$ cat src/rtl/tx_scheduler_pkg.sv
// Shared constants for the transmitter-side blocks: scheduler state encoding
// and the default frame-length / watchdog widths.
package tx_scheduler_pkg;

    localparam int NTW_DEFAULT = 8;
    localparam int WDW_DEFAULT = 10;

    typedef enum logic [1:0] {
        ST_IDLE    = 2'd0,
        ST_GRANT   = 2'd1,
        ST_SEND    = 2'd2,
        ST_RELEASE = 2'd3
    } tx_state_e;

    // Index width for N requesters, never narrower than one bit.
    function automatic int idx_width(input int n);
        return (n > 1) ? $clog2(n) : 1;
    endfunction

endpackage

$ cat src/rtl/tx_scheduler_rr_arbiter.sv
// Round-robin winner selection: the first requester at or after ptr wins.
// Purely combinational; the caller owns the pointer register.
module rr_arbiter
    import tx_scheduler_pkg::*;
#(
    parameter int N  = 4,
    parameter int IW = idx_width(N)
) (
    input  logic [N-1:0]  req,
    input  logic [IW-1:0] ptr,
    output logic          valid,
    output logic [N-1:0]  win_oh,
    output logic [IW-1:0] win_idx
);

    int            cand;
    logic [IW-1:0] cand_idx;

    always_comb begin
        valid    = 1'b0;
        win_oh   = '0;
        win_idx  = '0;
        cand     = 0;
        cand_idx = '0;
        for (int i = 0; i < N; i++) begin
            cand     = (int'(ptr) + i) % N;
            cand_idx = IW'(cand);
            if (!valid && req[cand_idx]) begin
                valid            = 1'b1;
                win_idx          = cand_idx;
                win_oh[cand_idx] = 1'b1;
            end
        end
    end

endmodule

$ cat src/rtl/tx_scheduler.sv
// Shares one serial transmitter among N requesters: round-robin grant,
// frame-length hand-off, watchdog on the transmit phase, ack/err pulses.
module tx_scheduler
    import tx_scheduler_pkg::*;
#(
    parameter int N   = 4,
    parameter int NTW = NTW_DEFAULT,
    parameter int WDW = WDW_DEFAULT
) (
    input  logic           clk,
    input  logic           rst,
    input  logic [N-1:0]   req,
    input  logic [N-1:0]   ser_in,
    input  logic [N*NTW-1:0] nt_in,
    input  logic           tx_done,
    output logic           tx_en,
    output logic [NTW-1:0] tx_nt,
    output logic           tx_ser,
    output logic [N-1:0]   gnt,
    output logic [N-1:0]   ack,
    output logic [N-1:0]   err,
    output logic           busy,
    output logic [1:0]     state_dbg
);

    localparam int IW = idx_width(N);
    // Last watchdog value still allowed in SEND; expiry lands on 2^WDW-1 cycles.
    localparam logic [WDW-1:0] WD_LAST = {{(WDW-1){1'b1}}, 1'b0};

    // Handshake: a requester raises req and holds it until it sees ack or err
    // (one-cycle pulses in the RELEASE cycle); gnt marks the transfer owner.
    // Dropping req while owning the transmitter aborts the frame silently.

    tx_state_e      state_q, state_d;
    logic [IW-1:0]  ptr_q, ptr_d;
    logic [IW-1:0]  win_idx_q, win_idx_d;
    logic [N-1:0]   win_oh_q, win_oh_d;
    logic [NTW-1:0] tx_nt_q, tx_nt_d;
    logic [WDW-1:0] wd_q, wd_d;
    logic [N-1:0]   ack_q, ack_d;
    logic [N-1:0]   err_q, err_d;

    logic           arb_valid;
    logic [N-1:0]   arb_oh;
    logic [IW-1:0]  arb_idx;
    logic [NTW-1:0] nt_sel;
    logic           win_req;

    rr_arbiter #(
        .N  (N),
        .IW (IW)
    ) u_arb (
        .req     (req),
        .ptr     (ptr_q),
        .valid   (arb_valid),
        .win_oh  (arb_oh),
        .win_idx (arb_idx)
    );

    always_comb begin
        nt_sel = '0;
        for (int i = 0; i < N; i++) begin
            if (arb_oh[i]) begin
                nt_sel = nt_in[i*NTW +: NTW];
            end
        end
    end

    assign win_req = |(req & win_oh_q);

    always_comb begin
        state_d   = state_q;
        ptr_d     = ptr_q;
        win_idx_d = win_idx_q;
        win_oh_d  = win_oh_q;
        tx_nt_d   = tx_nt_q;
        wd_d      = '0;
        ack_d     = '0;
        err_d     = '0;
        case (state_q)
            ST_IDLE: begin
                if (arb_valid) begin
                    state_d   = ST_GRANT;
                    win_idx_d = arb_idx;
                    win_oh_d  = arb_oh;
                    tx_nt_d   = nt_sel;
                end
            end
            ST_GRANT: begin
                if (tx_nt_q == '0) begin
                    err_d   = win_oh_q;
                    state_d = ST_RELEASE;
                end else begin
                    state_d = ST_SEND;
                end
            end
            ST_SEND: begin
                wd_d = wd_q + 1'b1;
                // Completion outranks both abort and watchdog expiry.
                if (tx_done) begin
                    ack_d   = win_oh_q;
                    state_d = ST_RELEASE;
                end else if (!win_req) begin
                    state_d = ST_RELEASE;
                end else if (wd_q == WD_LAST) begin
                    err_d   = win_oh_q;
                    state_d = ST_RELEASE;
                end
            end
            ST_RELEASE: begin
                state_d = ST_IDLE;
                ptr_d   = (win_idx_q == IW'(N - 1)) ? '0 : win_idx_q + 1'b1;
            end
            default: begin
                state_d = ST_IDLE;
            end
        endcase
    end

    always_ff @(posedge clk) begin
        if (rst) begin
            state_q   <= ST_IDLE;
            ptr_q     <= '0;
            win_idx_q <= '0;
            win_oh_q  <= '0;
            tx_nt_q   <= '0;
            wd_q      <= '0;
            ack_q     <= '0;
            err_q     <= '0;
        end else begin
            state_q   <= state_d;
            ptr_q     <= ptr_d;
            win_idx_q <= win_idx_d;
            win_oh_q  <= win_oh_d;
            tx_nt_q   <= tx_nt_d;
            wd_q      <= wd_d;
            ack_q     <= ack_d;
            err_q     <= err_d;
        end
    end

    assign gnt       = ((state_q == ST_GRANT) || (state_q == ST_SEND)) ? win_oh_q : '0;
    assign tx_en     = (state_q == ST_SEND);
    assign tx_nt     = tx_nt_q;
    assign tx_ser    = |(ser_in & gnt);
    assign ack       = ack_q;
    assign err       = err_q;
    assign busy      = (state_q != ST_IDLE);
    assign state_dbg = state_q;

    ack_err_excl: assert property (@(posedge clk) disable iff (rst) !((|ack) && (|err)));
    ack_err_oh:   assert property (@(posedge clk) disable iff (rst) $onehot0(ack) && $onehot0(err));

endmodule

$ cat config.mk
export PLATFORM = ihp-sg13g2
export DESIGN_NAME = tx_scheduler
export DESIGN_NICKNAME = d
export VERILOG_FILES = /design/src/rtl/tx_scheduler_pkg.sv /design/src/rtl/tx_scheduler_rr_arbiter.sv /design/src/rtl/tx_scheduler.sv
export SDC_FILE = /design/constraint.sdc
export NUM_CORES = 1
export LEC_CHECK = 0
export ABC_AREA = 1
export BUFFER_PORTS_ARGS = -buffer_cell sg13g2_buf_2
export CORE_UTILIZATION = 56
export CTS_CLUSTER_SIZE = 8
export DETAILED_ROUTE_END_ITERATION = 16
export PLACE_DENSITY = 0.85
export SYNTH_ARGS = -nofsm -noshare
export SYNTH_HDL_FRONTEND = slang
export SYNTH_SLANG_ARGS = --single-unit
$ cat constraint.sdc
create_clock -name clk -period 3.8 [get_ports clk]
set_input_delay 0.19 -clock clk [delete_from_list [all_inputs] [get_ports clk]]
set_output_delay 0.19 -clock clk [all_outputs]
set_load 0.1 [all_outputs]
==> results of run 1 <==
[layer usage]
layer	vias to the layer above	wire length, um	share of wire, %
Metal5	-	0	0
Metal4	0	165	2.0
Metal3	30	3408	41
Metal2	932	4792	57
Metal1	1222	-	-
[layout make-up]
cell class | instances | area share (%)
clock buffer | 9 | 2.560
clock inverter | 4 | 0.4266
inverter | 34 | 3.875
multi-input combinational | 221 | 39.28
sequential | 36 | 34.55
tie | 36 | 5.119
timing repair buffer | 83 | 14.18
[cells by family (layout without fill, tap and decap cells)]
family / count (synthesis) / after routing / share of synthesized area (%)
and+or+nand+nor: 172 / 172 / 36.03
AOI/OAI and AO/OA: 47 / 47 / 11.88
buffers and inverters: 44 / 130 / 8.447
DFF: 36 / 36 / 42.76
other: 1 / 36 / 0.1760
xor gates and xnor gates: 2 / 2 / 0.7039
[placed cells by master, fill, tap and decap left out, drive strengths merged]
master and count:
nor2 42, a21oi 26, o21ai 18, inv 38, tiehi 36, a22oi 2, xor2 1, and2 4
nand2 50, nand3 27, and4 1, buf 92, nand4 1, nand2b 1, dfrbpq 36, nor4 5
xnor2 1, nor2b 19, nor3 21, nand3b 1, a221oi 1
[worst max-delay path: stages, from the launching register on]
cell      delay [ns]
dfrbpq_1        0.23
buf_1           0.21
inv_4           0.06
buf_1           0.11
nand2_1         0.06
nand2_1         0.05
nand2_1         0.05
nand2_2         0.11
inv_2           0.06
nand3_1         0.11
nand3_1         0.08
buf_1           0.17
nand3_1         0.12
nand2_1         0.05
nor2b_1         0.05
a21oi_2         0.06
[registers in the layout, indices dropped and copies added (netlist names)]
register and flops:
err 4, tx_nt 8, wd_q 10, win_oh_q 4, state_dbg 2, ptr_q 2
win_idx_q 2, ack 4
[stage by stage]
stage | area [um2] | hold WS [ns] | worst slack [ns] | util (%)
after floorplan | 4378 | 0.2500 | 0.7880 | -
after global routing | 5104 | 0.1092 | 1.930 | 71.83
after detailed placement | 4952 | 0.2875 | 2.132 | 69.69
after global placement | 4952 | 0.2759 | 2.199 | 69.69
final | 5104 | 0.1208 | 2.076 | 71.83
after CTS | 5104 | 0.1125 | 2.100 | 71.83
[final timing paths]
path | startpoint | to | slack, ns
min | rst | state_dbg[0] | 0.12
min reg2reg | wd_q[0] | wd_q[0] | 0.30
max | ptr_q[0] | tx_nt[7] | 2.08
max reg2reg | ptr_q[0] | tx_nt[7] | 2.08
[power by group through the flow]
stage          combinational [mW]  sequential (mW)  clock [mW]
2_1_floorplan               0.163            0.636           0
6_report                    0.289            0.570       0.180
5_1_grt                     0.311            0.573       0.199
3_3_place_gp                0.285            0.575           0
4_1_cts                     0.288            0.570       0.182
3_5_place_dp                0.288            0.576           0
==> reports/qor.yml, run 1 <==
final_layout:
  multi_input_area_um2: 2005
  drive_gt1_share_pct: 25.30
  nFillCells: 353
  diodes: 0
  seqCellArea_um2: 1764
  area_growth_syn_to_layout_pct: 23.76
  nets: 464
  layout.cells.non_filler: 423
die:
  die_h_um: 120.8
  initial_core_util_pct: 58.04
  die_w_um: 120.8
  fp-row-count: 22
  n_tap_cell: 0
  die-area_um2: 14600
  coreArea_um2: 7105
  pin_count: 68
sta:
  worstMarginPinSlew_ns: 0.2248
  maxSlewViolCount: 0
  fmax_mhz: 580.1
  finalSetupTns_ns: 0
  finalCritPeriodShare_pct: 45.36
  fin_skew_ns: 0.006285
  setup_viol: 0
  hold_viol: 0
  relSlewSlack_pct: 91.03
  fanout_violations: 0
  post-route-min-period_ns: 1.724
  rsz0062_at_grt: "no"
clock_network:
  cts_root_buf: "buf_4"
  clk_latency_ns: 0.22
  cts_resized: 0
  cts_tree: "built"
  cts.sinks: 36
  htree_levels: 3
  clockBufferDepth: 2
  postCtsSetupRepairBufs: 0
  postCtsHoldBufs: 0
  cts_buffers: 9
  clk_pin_slew_worst_paths_ns: 0.04
pwr:
  p_sw_mw: 0.3162
  intPower_mw: 0.7234
  vdd_ir_drop_max_mv: 5.068
  fin_total_pwr_mw: 1.040
  seqPwrFrac_pct: 54.9
  share_comb_of_total_power_pct: 27.8
  powerDensity_nw_per_um2: 203.7
  p_sw_share_pct: 30.41
  p_clk_share_pct: 17.3
  p_leak_nw: 150.5
run:
  drv_cap: 0
detailed_routing:
  avgViaCountPerCell: 5.163
  drc: 0
  route.vias.total: 2184
  drt-total-wl_mm: 8.365
  wl_per_cell_um: 19.78
  antenna_left: 0
  dr.pass1.iters: 6
  first_iter_violations: 124
setup_path:
  worstPathMaxFanout: 8
  r2r_cells: 15
  worst_ep_arrival_time_ns: 1.82
  start_kind: "register"
  cp-end-kind: "register"
  critPathKind: "reg -> reg"
  cp.required_ns: 3.90
yosys:
  synth_seq_cells: 36
  synth_cell_types: 32
  yosys.area.top_type_share_pct: 42.76
  yosys-top-cells-count: "nand2_1 (45), dfrbpq_1 (36), nor2_1 (32), inv_1 (31), nand3_1 (27)"
  postSynthAreaPerCell_um2: 13.66
  synth_cells: 302
  synth_ff_type: "dfrbpq_1"
  yosys.area.top_type: "dfrbpq_1"
  synth_area_um2: 4124
  synth.most_common_cell: "nand2_1"
  netlist_top_cells_area: "dfrbpq_1 (43%), nand2_1 (7.9%), nand3_1 (5.9%)"
  seq_area_frac_synth_pct: 42.76
  ys.warnings.count: 1
global_routing:
  grt_pass1_vias: 2235
  use_metal4_pct: 0.1308
  grt_busiest_layer: "Metal2"
  antenna_found_initial: 0
  grtUsageTotal_pct: 8.129
  grt_max_degree: 9
  grt.overflow.total: 0
  use_metal2_pct: 21.66
  grtUsagemetal3_pct: 11.90
  grt_pass1_wl_mm: 13.11
place:
  dp_hpwl_mm: 6.941
  gp_congestion: 0.5242
  io_buffers: 67
  place_inst: 410
worst_hold_path:
  min_path_cells: 2
  hp-class: "in -> reg"
outcome:
  status: "complete, no violations"
Note: power is estimated with default switching activity, not from simulation.
==> run 2, diff against run 1 <==
--- a/config.mk
+++ b/config.mk
@@ -7,10 +7,10 @@
 export LEC_CHECK = 0
 export ABC_AREA = 1
 export BUFFER_PORTS_ARGS = -buffer_cell sg13g2_buf_2
-export CORE_UTILIZATION = 56
+export CORE_UTILIZATION = 49
 export CTS_CLUSTER_SIZE = 8
 export DETAILED_ROUTE_END_ITERATION = 16
-export PLACE_DENSITY = 0.85
+export PLACE_DENSITY = 0.78
 export SYNTH_ARGS = -nofsm -noshare
 export SYNTH_HDL_FRONTEND = slang
 export SYNTH_SLANG_ARGS = --single-unit
==> constraint.sdc (replaced) <==
create_clock -name clk -period 1.42 [get_ports clk]
set_input_delay 0.071 -clock clk [delete_from_list [all_inputs] [get_ports clk]]
set_output_delay 0.071 -clock clk [all_outputs]
set_load 0.1 [all_outputs]
==> run 2 against run 1 <==
The run now ends with setup timing unresolved. Global-route usage shrank 0.15 points. First-iteration DRC count up 35%. Die area rose by 10%. Largest cell class unchanged. Non-clock buffer count is 29 higher. Worst setup slack got worse by 2.1 ns. Sequential share of layout area decreased by 2.7 points. Highest routed layer unchanged. Largest power group unchanged. Clock power rose to 2.8 times the previous value. Combinational power rose to 3.1 times the previous value.
==> reports/qor.yml, run 2 (synthesized netlist as in run 1, its figures left out) <==
final_layout:
  nFillCells: 423
  diodes: 0
  multi_input_area_um2: 2114
  seqCellArea_um2: 1771
  layout.cells.non_filler: 455
  fin_util_pct: 70.07
  mostFrequentLayoutCells: "buf_2 (71), nand2_1 (39), tiehi (36)"
  area_growth_syn_to_layout_pct: 34.71
  layout_commonest_cell: "buf_2"
  nets: 493
  top_register: "wd_q"
  largest_reg_flops: 10
  drive_gt1_share_pct: 33.41
  final_cell_area_um2: 5556
global_routing:
  grt_max_degree: 9
  grt.overflow.total: 0
  antenna_found_initial: 0
  grt_pass1_vias: 2339
  grtUsageTotal_pct: 7.981
  grt_pass1_wl_mm: 14.18
detailed_routing:
  route.vias.total: 2406
  antenna_left: 0
  avgViaCountPerCell: 5.288
  first_iter_violations: 168
  drt-total-wl_mm: 9.763
  drc: 0
  dr.pass1.iters: 4
  wl_per_cell_um: 21.46
clock_network:
  cts_root_buf: "buf_4"
  htree_levels: 3
  clk_pin_slew_worst_paths_ns: 0.04
  clockBufferDepth: 2
  cts_buffers: 9
  cts_tree: "built"
  cts.sinks: 36
  clk_latency_ns: 0.22
worst_hold_path:
  hp-class: "in -> reg"
place:
  place_ws_ns: -0.05330
  gp_congestion: 0.4986
  io_buffers: 67
  dpl_cell_area_um2: 5042
  dp_hpwl_mm: 7.346
  place_inst: 412
pwr:
  p_leak_nw: 174.8
  powerDensity_nw_per_um2: 529.5
  vdd_ir_drop_max_mv: 3.419
  fin_total_pwr_mw: 2.942
sta:
  holdWs_ns: 0.07849
  fin_skew_ns: 0.005163
  post-route-min-period_ns: 1.475
  hold_viol: 0
  worstMarginPinSlew_ns: 0.2211
  fanout_violations: 0
  maxSlewViolCount: 0
  fmax_mhz: 678.0
  finalCritPeriodShare_pct: 103.9
  relSlewSlack_pct: 91.18
  finalSetupTns_ns: -0.1809
  rsz0062_at_grt: "yes"
  worst_slack_ns: -0.05484
  setup_viol: 8
die:
  die-area_um2: 16060
  initial_core_util_pct: 52.01
  fp-row-count: 23
  pin_count: 68
  coreArea_um2: 7929
  die_w_um: 126.7
  n_tap_cell: 0
  die_h_um: 126.7
run:
  drv_cap: 0
setup_path:
  cp-end-kind: "register"
  critPathKind: "reg -> reg"
  crit_slowest_cell: "dfrbpq_2"
  crit_top_cell: "nand3_1"
  worst_ep_arrival_time_ns: 1.57
  crit_buf_inv: 4
  worstPathMaxFanout: 8
  start_kind: "register"
  slowest_delay_ns: 0.20
  crit_family: "simple AND/OR/NAND/NOR gates"
  worstPathCellList: "buf_8 > xor2_1 > buf_1 > nand2_2 > nand2_2 > inv_2 > nand3_1 > nand3_1 > buf_4 > nand3_1 > nand2_1 > nor2b_1 > a21oi_2"
  cp.required_ns: 1.51
outcome:
  failed_checks: "setup timing"
  status: "finished with violations"
==> run 2: worst register-to-register path, delay by kind of cell (launching register included) <==
kind                   cells  stage delay, ns
AO/OA/AOI/OAI              1            0.07
XOR/XNOR                   1            0.12
buffers and inverters      4            0.36
flip-flops                 1            0.20
AND/OR/NAND/NOR            7            0.58
==> run 2: what timing repair did <==
action,4_1_cts,5_1_grt
hold buffers,1,0
resized for setup,4,29
setup buffers,10,17
pin swaps,0,14
endpoints found under the hold margin,2,0
endpoints found under the setup margin,8,9
==> run 2: layer usage <==
| layer | up-vias | routed length, um | global-route usage [%] | share of wire [%] |
|---|---|---|---|---|
| Metal1 | 1286 | - | - | - |
| Metal2 | 1046 | 5300 | 20.39 | 54 |
| Metal3 | 74 | 4069 | 12.34 | 42 |
| Metal5 | - | 0 | 0 | 0 |
| Metal4 | 0 | 392 | 0.1781 | 4.0 |
==> run 2: final timing paths <==
check | startpoint | endpoint | slack [ns] | cells after the start
min reg2reg | wd_q[0] | wd_q[0] | 0.29 | 1
min | tx_done | ack[2] | 0.08 | 3
max reg2reg | ptr_q[0] | tx_nt[6] | -0.05 | 13
max | ptr_q[0] | tx_nt[6] | -0.05 | 13
==> run 2: where the power goes <==
part           internal, mW  switching [mW]
logic                 0.285           0.615
registers              1.48          0.0457
clock network         0.264           0.248
==> run 2: area by class of cell <==
type / instances / share of cell area (%)
multi-input cells: 221 / 38.05
flip-flops and latches: 36 / 31.87
repair buffers: 112 / 18.65
tie cells: 36 / 4.703
inverters: 34 / 3.592
clock buffers: 12 / 2.743
clock inverters: 4 / 0.3919
==> run 3, diff against run 2 <==
--- a/config.mk
+++ b/config.mk
@@ -5,9 +5,8 @@
 export SDC_FILE = /design/constraint.sdc
 export NUM_CORES = 1
 export LEC_CHECK = 0
-export ABC_AREA = 1
 export BUFFER_PORTS_ARGS = -buffer_cell sg13g2_buf_2
-export CORE_UTILIZATION = 49
+export CORE_UTILIZATION = 47
 export CTS_CLUSTER_SIZE = 8
 export DETAILED_ROUTE_END_ITERATION = 16
 export PLACE_DENSITY = 0.78
==> run 3 against run 2 <==
The flow now finishes without violations. Hold slack lost 0.055 ns. First-iteration DRC count shrank 32%. Die area shrank 8.7%. Routed wire length shrank 20%. Core utilization shrank 6.4 points. Maximum frequency grew 18%. Critical path depth shrank 7. Synthesized cell count shrank 28%. Critical path type unchanged. Largest power group unchanged.
==> reports/qor.yml, run 3 <==
yosys:
  ys.warnings.count: 1
  postSynthAreaPerCell_um2: 16.12
  synth_seq_cells: 36
  netlist_top_cells_area: "dfrbpq_1 (51%), a221oi_1 (5.4%), a21oi_1 (5.2%)"
  synth_cell_types: 28
  synth_ff_type: "dfrbpq_1"
  synth_cells: 216
  yosys.area.top_type_share_pct: 50.66
  yosys.area.top_type: "dfrbpq_1"
  synth_area_um2: 3482
  synth.most_common_cell: "dfrbpq_1"
  yosys-top-cells-count: "dfrbpq_1 (36), nor2_1 (21), a21oi_1 (20), nand2_1 (17), o21ai_1 (17)"
  seq_area_frac_synth_pct: 50.66
detailed_routing:
  avgViaCountPerCell: 5.630
  dr.pass1.iters: 4
  first_iter_violations: 114
  route.vias.total: 1886
  drt-total-wl_mm: 7.765
  antenna_left: 0
  drc: 0
  wl_per_cell_um: 23.18
sta:
  relSlewSlack_pct: 87.89
  maxSlewViolCount: 0
  holdWs_ns: 0.02349
  rsz0062_at_grt: "no"
  fin_skew_ns: 0.009479
  finalCritPeriodShare_pct: 87.67
  fanout_violations: 0
  fmax_mhz: 803.3
  worstMarginPinSlew_ns: 0.3038
  finalSetupTns_ns: 0
  hold_viol: 0
  worst_slack_ns: 0.1751
  post-route-min-period_ns: 1.245
  setup_viol: 0
final_layout:
  nFillCells: 386
  area_growth_syn_to_layout_pct: 29.86
  mostFrequentLayoutCells: "buf_2 (68), tiehi (36), dfrbpq_1 (34)"
  multi_input_area_um2: 1571
  diodes: 0
  layout_commonest_cell: "buf_2"
  seqCellArea_um2: 1767
  largest_reg_flops: 10
  drive_gt1_share_pct: 25.67
  final_cell_area_um2: 4521
  nets: 373
  top_register: "wd_q"
pwr:
  p_leak_nw: 179.2
  vdd_ir_drop_max_mv: 5.861
  powerDensity_nw_per_um2: 557.8
  fin_total_pwr_mw: 2.522
global_routing:
  grtUsagemetal3_pct: 11.65
  grt_max_degree: 9
  use_metal4_pct: 0.5208
  grt.overflow.total: 0
  use_metal2_pct: 19.43
  grt_pass1_vias: 2006
  grtUsageTotal_pct: 7.661
  grt_pass1_wl_mm: 12.28
  antenna_found_initial: 0
  grt_busiest_layer: "Metal2"
place:
  dp_hpwl_mm: 6.163
  io_buffers: 67
  place_ws_ns: 0.2250
  gp_congestion: 0.5436
  dpl_cell_area_um2: 4347
die:
  n_tap_cell: 0
  initial_core_util_pct: 49.00
  die_h_um: 121.1
  die-area_um2: 14660
  die_w_um: 121.1
  fp-row-count: 22
  coreArea_um2: 7105
  pin_count: 68
setup_path:
  slowest_delay_ns: 0.23
  crit_top_cell: "a221oi_1"
  crit_family: "compound AO/OA/AOI/OAI gates"
  crit_slowest_cell: "dfrbpq_1"
  timing.rr.start: "ptr_q[1]"
  worstPathCellList: "inv_1 > o21ai_1 > a221oi_1 > buf_1 > a221oi_1 > a21oi_1"
  critPathKind: "reg -> reg"
  cp-end-kind: "register"
  worst_ep_arrival_time_ns: 1.34
  worstPathMaxFanout: 8
  cp.required_ns: 1.52
  crit_start: "ptr_q[1]"
  crit_buf_inv: 2
  start_kind: "register"
clock_network:
  clockBufferDepth: 2
  cts_buffers: 9
  clk_pin_slew_worst_paths_ns: 0.05
  cts_resized: 0
  postCtsSetupRepairBufs: 0
  cts_root_buf: "buf_4"
  clk_latency_ns: 0.22
  postCtsHoldBufs: 0
  cts_tree: "built"
  htree_levels: 3
  cts.sinks: 36
outcome:
  status: "complete, no violations"
run:
  drv_cap: 0
worst_hold_path:
  holdCritStartpoint: "rst"
  hp-class: "in -> reg"
==> run 3: cells by family (layout without fill, tap and decap cells) <==
group,after synthesis,in the layout,synth area share (%)
AND/OR/NAND/NOR,82,82,20.43
AO/OA/AOI/OAI,65,65,19.95
flip-flops,36,36,50.66
buffers and inverters,21,105,4.169
XOR/XNOR,11,11,4.586
other,1,36,0.2085
==> run 3: final timing paths <==
check                 to  slack [ns]  depth (start not counted)
max             tx_nt[5]        0.18                          6
min          win_oh_q[3]        0.02                          2
max reg2reg     tx_nt[5]        0.18                          6
min reg2reg      wd_q[9]        0.32                          2
==> run 3: through the flow <==
step	cells	util (%)
after global routing	335	63.64
final	335	63.64
after floorplan	251	-
after detailed placement	319	61.18
after CTS	335	63.64
after global placement	319	61.18
==> run 3: cell type report <==
class | instances | share of cell area, %
flip-flops and latches | 36 | 39.09
clock inverters | 4 | 0.4815
inverters | 12 | 1.445
repair buffers | 77 | 15.09
tie cells | 36 | 5.778
multi-input cells | 158 | 34.75
clock buffers | 12 | 3.371
==> run 3: report_power, final <==
group	switching, mW	internal (mW)
Clock	0.245	0.264
Combinational	0.378	0.137
Sequential	0.0443	1.45
Total	0.667	1.85
==> run 3: metal layers <==
layer   share of wire (%)  wire length (um)
Metal2                 51              3992
Metal3                 43              3345
Metal4                5.5               427
Metal5                  0                 0
